### config.mk
export PLATFORM = asap7
export DESIGN_NAME = serial_word_adder
export DESIGN_NICKNAME = d
export VERILOG_FILES = /design/src/rtl/word_stage_pkg.sv /design/src/rtl/full_adder_bit.sv /design/src/rtl/serial_word_adder.sv
export SDC_FILE = /design/constraint.sdc
export NUM_CORES = 1
export LEC_CHECK = 0
export ABC_AREA = 1
export BUFFER_PORTS_ARGS = -buffer_cell BUFx2_ASAP7_75t_R
export CAP_MARGIN = 10
export CORE_ASPECT_RATIO = 1.1
export CORE_MARGIN = 1
export CORE_UTILIZATION = 45
export CORNER = BC
export DETAILED_ROUTE_END_ITERATION = 8
export GPL_ROUTABILITY_DRIVEN = 0
export PLACE_DENSITY = 0.64
export SYNTH_ARGS = -nofsm -noshare
export SYNTH_HDL_FRONTEND = slang
export SYNTH_SLANG_ARGS = --single-unit
export TNS_END_PERCENT = 10
### constraint.sdc
# times in ps, capacitances in fF
create_clock -name clk -period 260 [get_ports clk]
set_clock_uncertainty 20 [all_clocks]
set_input_delay 39 -clock clk [delete_from_list [all_inputs] [get_ports clk]]
set_output_delay 39 -clock clk [all_outputs]
set_load 2 [all_outputs]
### src/rtl/word_stage_pkg.sv
// Shared definitions for the serial word adder: FSM encoding and default width.
package word_stage_pkg;

    localparam int DEFAULT_WIDTH = 4;

    typedef enum logic [1:0] {
        IDLE  = 2'd0,
        SHIFT = 2'd1,
        DONE  = 2'd2
    } state_e;

endpackage : word_stage_pkg

### src/rtl/full_adder_bit.sv
// One-bit combinational full adder, reused by the serial adder every SHIFT cycle.
module full_adder_bit (
    input  logic a,
    input  logic b,
    input  logic cin,
    output logic s,
    output logic cout
);

    logic a_xor_b_s;

    assign a_xor_b_s = a ^ b;
    assign s         = a_xor_b_s ^ cin;
    assign cout      = (a & b) | (cin & a_xor_b_s);

endmodule : full_adder_bit

### src/rtl/serial_word_adder.sv
// Bit-serial adder: captures a word pair, adds one bit per cycle through a single
// full adder, and presents {carry, sum} until the consumer takes it.
module serial_word_adder
    import word_stage_pkg::*;
#(
    parameter int WIDTH = DEFAULT_WIDTH
) (
    input  logic             clk,
    input  logic             reset,
    input  logic             wordValid,
    input  logic [WIDTH-1:0] wordA,
    input  logic [WIDTH-1:0] wordB,
    output logic             wordReady,
    output logic [WIDTH:0]   sum,
    output logic             sumValid,
    input  logic             sumReady,
    output logic             busy
);

    localparam int CNT_W = $clog2(WIDTH);

    state_e             state_q, state_d;
    logic [WIDTH-1:0]   a_q, a_d;
    logic [WIDTH-1:0]   b_q, b_d;
    logic [WIDTH-1:0]   res_q, res_d;
    logic [WIDTH:0]     sum_q, sum_d;
    logic               carry_q, carry_d;
    logic [CNT_W-1:0]   cnt_q, cnt_d;

    logic               fa_s_s;
    logic               fa_cout_s;
    logic               last_bit_s;

    full_adder_bit u_fa (
        .a    (a_q[0]),
        .b    (b_q[0]),
        .cin  (carry_q),
        .s    (fa_s_s),
        .cout (fa_cout_s)
    );

    assign last_bit_s = (cnt_q == CNT_W'(WIDTH - 1));

    // State register and datapath flops; reset aborts any operation in flight.
    always_ff @(posedge clk or posedge reset) begin
        if (reset) begin
            state_q <= IDLE;
            a_q     <= '0;
            b_q     <= '0;
            res_q   <= '0;
            sum_q   <= '0;
            carry_q <= 1'b0;
            cnt_q   <= '0;
        end else begin
            state_q <= state_d;
            a_q     <= a_d;
            b_q     <= b_d;
            res_q   <= res_d;
            sum_q   <= sum_d;
            carry_q <= carry_d;
            cnt_q   <= cnt_d;
        end
    end

    // Next-state logic: one pair in flight, WIDTH shift cycles, hold until taken.
    always_comb begin
        state_d = state_q;
        case (state_q)
            IDLE: begin
                if (wordValid) begin
                    state_d = SHIFT;
                end else begin
                    state_d = IDLE;
                end
            end
            SHIFT: begin
                if (last_bit_s) begin
                    state_d = DONE;
                end else begin
                    state_d = SHIFT;
                end
            end
            DONE: begin
                if (sumReady) begin
                    state_d = IDLE;
                end else begin
                    state_d = DONE;
                end
            end
            default: begin
                state_d = IDLE;
            end
        endcase
    end

    // Datapath: capture operands in IDLE, add/shift LSB-first in SHIFT, publish on the last bit.
    always_comb begin
        a_d     = a_q;
        b_d     = b_q;
        res_d   = res_q;
        sum_d   = sum_q;
        carry_d = carry_q;
        cnt_d   = cnt_q;
        case (state_q)
            IDLE: begin
                if (wordValid) begin
                    a_d     = wordA;
                    b_d     = wordB;
                    res_d   = '0;
                    carry_d = 1'b0;
                    cnt_d   = '0;
                end else begin
                    a_d     = a_q;
                end
            end
            SHIFT: begin
                a_d     = a_q >> 1'b1;
                b_d     = b_q >> 1'b1;
                res_d   = {fa_s_s, res_q[WIDTH-1:1]};
                carry_d = fa_cout_s;
                if (last_bit_s) begin
                    cnt_d = '0;
                    sum_d = {fa_cout_s, fa_s_s, res_q[WIDTH-1:1]};
                end else begin
                    cnt_d = cnt_q + CNT_W'(1);
                end
            end
            DONE: begin
                sum_d = sum_q;
            end
            default: begin
                cnt_d = '0;
            end
        endcase
    end

    // Output decode: handshake and status flags follow the state register directly.
    always_comb begin
        wordReady = 1'b0;
        busy      = 1'b0;
        sumValid  = 1'b0;
        case (state_q)
            IDLE:    wordReady = 1'b1;
            SHIFT:   busy      = 1'b1;
            DONE:    sumValid  = 1'b1;
            default: wordReady = 1'b0;
        endcase
    end

    assign sum = sum_q;

endmodule : serial_word_adder

==> flow_metrics.tcl, run 1 <==
set metrics [dict create \
    ant_nets 0 \
    maxCapViolations 0 \
    p_leak_nw 9.47 \
    period_needed_ps 224 \
    syn_avg_cell_area_sq_um 0.142 \
    cts_tree "built" \
    pwr_density_cell_nw_per_um2 32100 \
    fin_util_pct 56.5 \
    track_usage_pct 5.22 \
    regArea_sq_um 7.96 \
    chipHeight_um 8.63 \
    crit_path_start_kind "register" \
    core_sq_um 38.8 \
    setup.worst_path.end_class "primary output" \
    crit_fanout 9 \
    ctsResizeCount 0 \
    m3_usage_pct 10.8 \
    num-nets-final 187 \
    slew_viol_final 0 \
    fin_tns_setup_ps 0 \
    drt_pre_antenna_iters 2 \
    wl_m4_um 12 \
    dp_hpwl_um 217 \
    routed_wirelength_um 267 \
    rows 24 \
    m3_length_um 136 \
    pin_count 20 \
    io_buffers 19 \
    synth-seq-cells 21 \
    numCtsBuffers 3 \
    grt_pass1_vias 1124 \
    syn2layout_area_growth_pct 21.8 \
    period_share_pct 86.0 \
    initial_utilization_pct 46.4 \
    route.vias.total 1090 \
    post-place-ws_ps 67.5 \
    chipWidth_um 8.03 \
    fmax_mhz 4470 \
    yosysTopAreaCell "DFFASRHQNx1" \
    root_buffer "BUFx2" \
    drc_errors 0 \
    overflow 0 \
    worstSetupPathType "register to primary output" \
    status "completed" \
    cts_htree_levels 1 \
    avgRoutedWirePerCell_um 1.21 \
    ys_warn_count 1 \
    gr-usage-m2_pct 10.5 \
    cts_sinks 21 \
    yosysTopAreaCellShare_pct 44.2 \
    grt_max_degree 22 \
    irDropWorstVdd_v 0.00482 \
    wl_m2_um 106 \
    synth_area_leaders "DFFASRHQNx1 (44%), NAND3x1 (9.8%), NAND2x1 (9.2%)" \
    rsz0062_at_grt "no" \
    synth_area_sq_um 18.0 \
    setup_viol 0 \
    die_area_sq_um 69.3 \
    tightestPinTransition_ps 132 \
    hold_class "primary input to register" \
    grtUsagem4_pct 1.64 \
    multi_input_area_sq_um 7.95 \
    synth_cell_type_count 20 \
    viasPerCell 4.93 \
    crit_required_ps 201 \
    arrival_ps 165 \
    worst_slack_ps 36.3 \
    top_usage_layer "M3" \
    drtIter0Drc 17 \
    layout-drive-gt1-share_pct 22.0 \
    slew_headroom_pct 58.6 \
    synth-seq-area-share_pct 44.2 \
    hold_viol_final 0 \
    clock_latency_ps 34 \
    antenna_cells 0 \
    cts.clk_slew.worst_paths_ps 26 \
    clock_path_buffers 2 \
    syn_inst 127 \
    fillers 212 \
    grt_pass1_wl_um 468 \
]
-- stage by stage --
step	instance area, sq um	cells	total power, mW	hold WS, ps
floorplan	18.9	147	0.614	14.3
global placement	21.3	213	0.651	17.8
detailed placement	21.3	213	0.655	17.9
CTS	21.9	221	0.712	3.11
global route	21.9	221	0.734	2.14
finish	21.9	221	0.705	3.04
-- report_power, final --
part	internal (mW)	leakage [nW]	switching (mW)	total, mW
combinational	0.147	6.91	0.263	0.410
clock	0.0206	0.174	0.0367	0.0574
sequential	0.197	2.38	0.0399	0.237
-- registers in the layout (all words and copies together), names as in the netlist --
register / flops
cnt_q: 2
a_q: 4
carry_q: 1
sum: 5
state_q: 2
res_q: 3
b_q: 4
-- worst paths after layout --
kind | slack [ps] | depth (start not counted) | startpoint | endpoint
min in group asynchronous | 13 | 2 | reset | sum[0]$_DFFE_PP0P_
max in group asynchronous | 185 | 2 | reset | a_q[1]$_DFFE_PP0P_
max reg2reg | 63 | 4 | state_q[1]$_DFF_PP0_ | b_q[1]$_DFFE_PP0P_
min | 3 | 4 | wordA[3] | a_q[3]$_DFFE_PP0P_
max | 36 | 4 | state_q[0]$_DFF_PP0_ | sumValid
min reg2reg | 18 | 1 | res_q[1]$_DFFE_PP0P_ | res_q[1]$_DFFE_PP0P_
-- cell type report --
type | instances | share of cell area, %
Sequential cell | 21 | 36.3
Clock buffer | 4 | 1.33
Tap cell | 48 | 6.38
Timing Repair Buffer | 26 | 8.84
Inverter | 32 | 6.72
Multi-Input combinational cell | 69 | 36.2
Tie cell | 21 | 4.19
-- timing repair --
item	4_1_cts	5_1_grt
setup buffers	0	0
endpoints found under the hold margin	3	0
hold buffers	4	0
-- cells in the final DEF (no fill, tap or decap) --
master	netlist	layout
AND2x2	2	2
AO21x1	1	1
AOI21x1	8	8
BUFx2	0	27
BUFx3	2	3
DFFASRHQNx1	21	21
FAx1	1	1
INVx1	30	30
INVx3	1	1
INVx4	1	1
NAND2x1	19	19
NAND2x2	2	2
NAND3x1	11	11
NOR2x1	9	9
NOR2x2	1	1
OAI21x1	8	8
OAI22x1	6	6
OR2x2	1	1
TIEHIx1	1	21
-- critical path: stages, from the launching register on --
cell         delay (ps)
DFFASRHQNx1          49
BUFx3                28
INVx4                19
NOR2x1               12
BUFx2                18
-- cell usage after synthesis, drive strengths merged --
cell type / number
AND2: 2
AO21: 1
AOI21: 8
BUF: 4
DFFASRHQN: 21
FA: 1
INV: 32
NAND2: 21
NAND3: 11
NOR2: 10
OAI21: 8
OAI22: 6
OR2: 1
TIEHI: 1
-- cell families (layout without fill, tap and decap cells) --
group                    Yosys count  after routing  synth area share, %
AND/OR/NAND/NOR                   45             45                 27.3
buffers and inverters             36             62                 11.4
AO/OA/AOI/OAI                     23             23                 15.7
flip-flops                        21             21                 44.2
adder cells (fa/ha/maj)            1              1                 1.13
other                              1             21                0.243
-- layer usage --
metal | up-vias | part of all wire (%)
M1 | 452 | -
M2 | 599 | 40
M3 | 26 | 51
M4 | 13 | 4.5
M5 | 0 | 4.5
M6 | 0 | 0
M7 | - | 0
Note: power is estimated with default switching activity, not from simulation.
==> inputs of run 2 (changes only) <==
RECOVER_POWER = 100   (was default)
==> run 2 against run 1 <==
  * Register-to-register slack worse by 12 ps
  * First-iteration DRC count shrank 41%
  * Combinational power fell by 3%
  * Clock power barely moved
  * Routed wire length increased by 0.75%
  * Global-route usage stayed put
  * Non-clock buffer count unchanged
  * Count of clock-buffer cells in the layout unchanged
  * Critical path type unchanged
  * Largest power group unchanged
==> flow_metrics.tcl, run 2 (same netlist as run 1, synthesis figures left out) <==
set metrics [dict create \
    status "completed" \
    final_area_sq_um 21.7 \
    cp_cell_sequence "BUFx3 -> NOR2x1 -> BUFx2" \
    setup.worst_path.end_class "primary output" \
    chipWidth_um 8.03 \
    route.vias.total 1096 \
    num-nets-final 187 \
    routed_wirelength_um 269 \
    tightestPinTransition_ps 132 \
    crit_family "buffers and inverters" \
    overflow 0 \
    drc_errors 0 \
    pwr_density_cell_nw_per_um2 31900 \
    worst_hold_startpoint "wordA[3]" \
    slew_headroom_pct 58.7 \
    antenna_cells 0 \
    final_common_cell "INVx1" \
    cts_sinks 21 \
    chipHeight_um 8.63 \
    crit_path_top_delay_cell "DFFASRHQNx1" \
    dp_hpwl_um 217 \
    regArea_sq_um 7.96 \
    fmax_mhz 4290 \
    arrival_ps 174 \
    viasPerCell 4.96 \
    hold_ws_ps 3.12 \
    grt_max_degree 22 \
    rsz0062_at_grt "no" \
    fillers 215 \
    irDropWorstVdd_v 0.00464 \
    ant_nets 0 \
    hold_viol_final 0 \
    post-place-ws_ps 67.5 \
    setup_viol 0 \
    worstSetupPathType "register to primary output" \
    rows 24 \
    clock_path_buffers 2 \
    crit_path_start_kind "register" \
    multi_input_area_sq_um 7.77 \
    root_buffer "BUFx2" \
    hold_class "primary input to register" \
    startpoint "state_q[0]$_DFF_PP0_" \
    syn2layout_area_growth_pct 20.6 \
    maxCapViolations 0 \
    fin_tns_setup_ps 0 \
    drt_pre_antenna_iters 2 \
    layout-drive-gt1-share_pct 20.2 \
    largest_reg_flops 5 \
    clock_latency_ps 35 \
    final_cell_mix "INVx1 (30), BUFx2 (29), NAND2x1 (21), DFFASRHQNx1 (21), TIEHIx1 (21)" \
    initial_utilization_pct 46.4 \
    r2r_start "state_q[0]$_DFF_PP0_" \
    cts.clk_slew.worst_paths_ps 26 \
    worst_slack_ps 27.0 \
    slowest_delay_ps 49 \
    crit_required_ps 201 \
    pin_count 20 \
    numCtsBuffers 3 \
    drtIter0Drc 10 \
    cp.buffers_inverters 2 \
    core_sq_um 38.8 \
    period_needed_ps 233 \
    postPlaceCellArea_sq_um 21.3 \
    io_buffers 19 \
    cts_htree_levels 1 \
    die_area_sq_um 69.3 \
    cts_tree "built" \
    slew_viol_final 0 \
    grt_pass1_vias 1124 \
    p_leak_nw 9.18 \
    grt_pass1_wl_um 468 \
    period_share_pct 89.6 \
    track_usage_pct 5.22 \
    crit_fanout 9 \
    avgRoutedWirePerCell_um 1.22 \
]
## run 2: cell types whose count changed in the layout (fill, tap and decap cells not counted)
cell	delta
NAND2x1	+2
NOR2x1	+1
NOR2x2	-1
BUFx2	+2
NAND2x2	-2
BUFx3	-2
## run 2: area by class of cell
| type | count | area share, % |
|---|---|---|
| flip-flops and latches | 21 | 36.6 |
| multi-input cells | 69 | 35.8 |
| repair buffers | 26 | 8.79 |
| clock buffers | 4 | 1.34 |
| tie cells | 21 | 4.23 |
| well taps | 48 | 6.44 |
| inverters | 32 | 6.78 |
## run 2: per-layer routing
layer	track usage, %	vias up	routed length, um
M5	2.58	0	12
M2	10.5	605	106
M1	-	452	-
M7	0	-	0
M3	10.8	26	137
M6	0	0	0
M4	1.64	13	12
## run 2: tightest hold or removal path: cells and delay by family
kind | cells | cell delay [ps]
buf+inv | 3 | 28
compound gates | 1 | 6
## run 2: report_power, final
part,internal (mW),total (mW),switching [mW],leakage [nW]
registers,0.197,0.237,0.0399,2.38
logic,0.142,0.399,0.257,6.63
clock network,0.0206,0.0572,0.0366,0.174
total,0.360,0.694,0.334,9.18
## run 2: worst paths after layout
check                                       end  slack (ps)  cells after the start
min reg2reg                res_q[1]$_DFFE_PP0P_          18                      1
max                                        busy          27                      3
min in group asynchronous    sum[0]$_DFFE_PP0P_          13                      2
max in group asynchronous    a_q[1]$_DFFE_PP0P_         185                      2
max reg2reg                  sum[1]$_DFFE_PP0P_          51                      5
min                          a_q[3]$_DFFE_PP0P_           3                      4
## run 2: through the flow
step	util, %	instances	total power, mW
2_1_floorplan	-	147	0.614
5_1_grt	55.9	221	0.722
3_5_place_dp	55.0	213	0.655
3_3_place_gp	55.0	213	0.651
6_report	55.9	221	0.694
4_1_cts	56.5	221	0.712
## run 2: timing repair
action / in CTS / in global routing
endpoints found under the hold margin: 3 / 0
gates resized for setup: 0 / 0
hold buffers: 4 / 0
setup buffers: 0 / 0
==> inputs of run 3 (changes only) <==
CORE_UTILIZATION = 48   (was 45)
PLACE_DENSITY = 0.67   (was 0.64)
==> run 3 against run 2 <==
  * Worst hold slack better by 1.1 ps
  * Count of clock-buffer cells in the layout is the same
  * Maximum frequency grew 0.40%
  * Via count grew 1.6%
  * Setup slack improved by 0.92 ps
  * Die area shrank 4.8%
  * Register-to-register slack better by 5 ps
  * Critical path depth increased by 1
  * Cell area about the same
  * Combinational power about the same
  * Critical path type unchanged
  * Largest power group unchanged
  * Highest routed layer unchanged
==> flow_metrics.tcl, run 3 (same netlist as run 1, synthesis figures left out) <==
set metrics [dict create \
    status "completed" \
    fin_tns_setup_ps 0 \
    overflow 0 \
    die_area_sq_um 66.0 \
    hold_viol_final 0 \
    largest_reg_flops 5 \
    io_buffers 19 \
    routed_wirelength_um 273 \
    cts_tree "built" \
    grtUsagem4_pct 2.20 \
    fillers 206 \
    cts_sinks 21 \
    fin_util_pct 60.6 \
    ctsResizeCount 0 \
    numCtsBuffers 3 \
    cts_htree_levels 1 \
    crit_path_start_kind "register" \
    crit_family "buffers and inverters" \
    period_share_pct 89.3 \
    path_common_cell "BUFx2" \
    crit_fanout 9 \
    r2r_start "state_q[1]$_DFF_PP0_" \
    crit_required_ps 201 \
    tightestPinTransition_ps 136 \
    grt_max_degree 22 \
    pwr_density_cell_nw_per_um2 31900 \
    irDropWorstVdd_v 0.0169 \
    root_buffer "BUFx2" \
    viasPerCell 5.06 \
    postCtsSetupBuffers 0 \
    ant_nets 0 \
    hold_class "primary input to register" \
    route.vias.total 1114 \
    period_needed_ps 232 \
    fmax_mhz 4310 \
    worst_hold_startpoint "wordA[3]" \
    slew_viol_final 0 \
    final_cell_mix "INVx1 (30), BUFx2 (30), NAND2x1 (21), DFFASRHQNx1 (21), TIEHIx1 (21)" \
    regArea_sq_um 7.96 \
    slowest_delay_ps 53 \
    rows 23 \
    chipHeight_um 8.42 \
    drc_errors 0 \
    cts.clk_slew.worst_paths_ps 25 \
    multi_input_area_sq_um 7.77 \
    num-nets-final 188 \
    setup_viol 0 \
    startpoint "state_q[0]$_DFF_PP0_" \
    grt_pass1_wl_um 484 \
    avgRoutedWirePerCell_um 1.24 \
    arrival_ps 173 \
    slew_headroom_pct 57.4 \
    final_area_sq_um 21.7 \
    postPlaceCellArea_sq_um 21.4 \
    chipWidth_um 7.84 \
    clock_path_buffers 2 \
    rsz0062_at_grt "no" \
    crit_path_top_delay_cell "DFFASRHQNx1" \
    p_leak_nw 9.27 \
    gr-usage-m2_pct 11.9 \
    power_mw 0.694 \
    cp_cell_sequence "BUFx2 -> INVx4 -> NOR2x1 -> BUFx2" \
    layout-drive-gt1-share_pct 20.7 \
    syn2layout_area_growth_pct 20.7 \
    drtIter0Drc 30 \
    initial_utilization_pct 50.2 \
    pin_count 20 \
    setup.worst_path.end_class "primary output" \
    worstSetupPathType "register to primary output" \
    track_usage_pct 5.84 \
    top_usage_layer "M3" \
    m3_usage_pct 12.4 \
    hold_buffers 4 \
    cp.buffers_inverters 3 \
    grt_pass1_vias 1166 \
    clock_latency_ps 34 \
    core_sq_um 35.9 \
    antenna_cells 0 \
    dp_hpwl_um 216 \
    drt_pre_antenna_iters 2 \
    maxCapViolations 0 \
]
## run 3: changes by cell type in the layout (fill, tap and decap cells not counted)
cell / change
BUFx2: +1
## run 3: final cells by class
type                            instances  area share (%)
Tap cell                               46            6.17
Sequential cell                        21            36.6
Tie cell                               21            4.23
Clock buffer                            4            1.34
Multi-Input combinational cell         69            35.7
Timing Repair Buffer                   27            9.12
Inverter                               32            6.77
## run 3: path summary, 6_finish.rpt
kind / endpoint / slack, ps / cells after the start
worst max-delay path: sumValid / 28 / 4
worst min-delay path: a_q[3]$_DFFE_PP0P_ / 4 / 4
worst max register to register: sum[2]$_DFFE_PP0P_ / 56 / 5
worst min register to register: res_q[1]$_DFFE_PP0P_ / 18 / 1
max in group asynchronous: a_q[1]$_DFFE_PP0P_ / 184 / 2
min in group asynchronous: sum[0]$_DFFE_PP0P_ / 14 / 2
## run 3: power by group
part	switching [mW]	internal, mW	leakage (nW)	total (mW)
logic	0.255	0.143	6.71	0.398
registers	0.0416	0.197	2.38	0.239
clock network	0.0365	0.0206	0.174	0.0571
total	0.333	0.361	9.27	0.694
## run 3: worst min-delay path, cell delays in order
cell	delay (ps)
BUFx2	10
BUFx2	12
INVx1	5
OAI22x1	6
## run 3: routing by layer
layer | wire, um | vias to the layer above
M7 | 0 | -
M4 | 20 | 10
M1 | - | 454
M2 | 104 | 606
M6 | 0 | 0
M3 | 141 | 44
M5 | 7 | 0
## run 3: metrics by stage
| stage | hold slack, ps | setup slack, ps | instances |
|---|---|---|---|
| final | 4.24 | 27.9 | 220 |
| after global placement | 17.7 | 72.0 | 212 |
| after detailed placement | 17.7 | 70.7 | 212 |
| after CTS | 3.26 | 28.6 | 220 |
| after global routing | 1.86 | 19.2 | 220 |
| after floorplan | 14.3 | 92.6 | 147 |
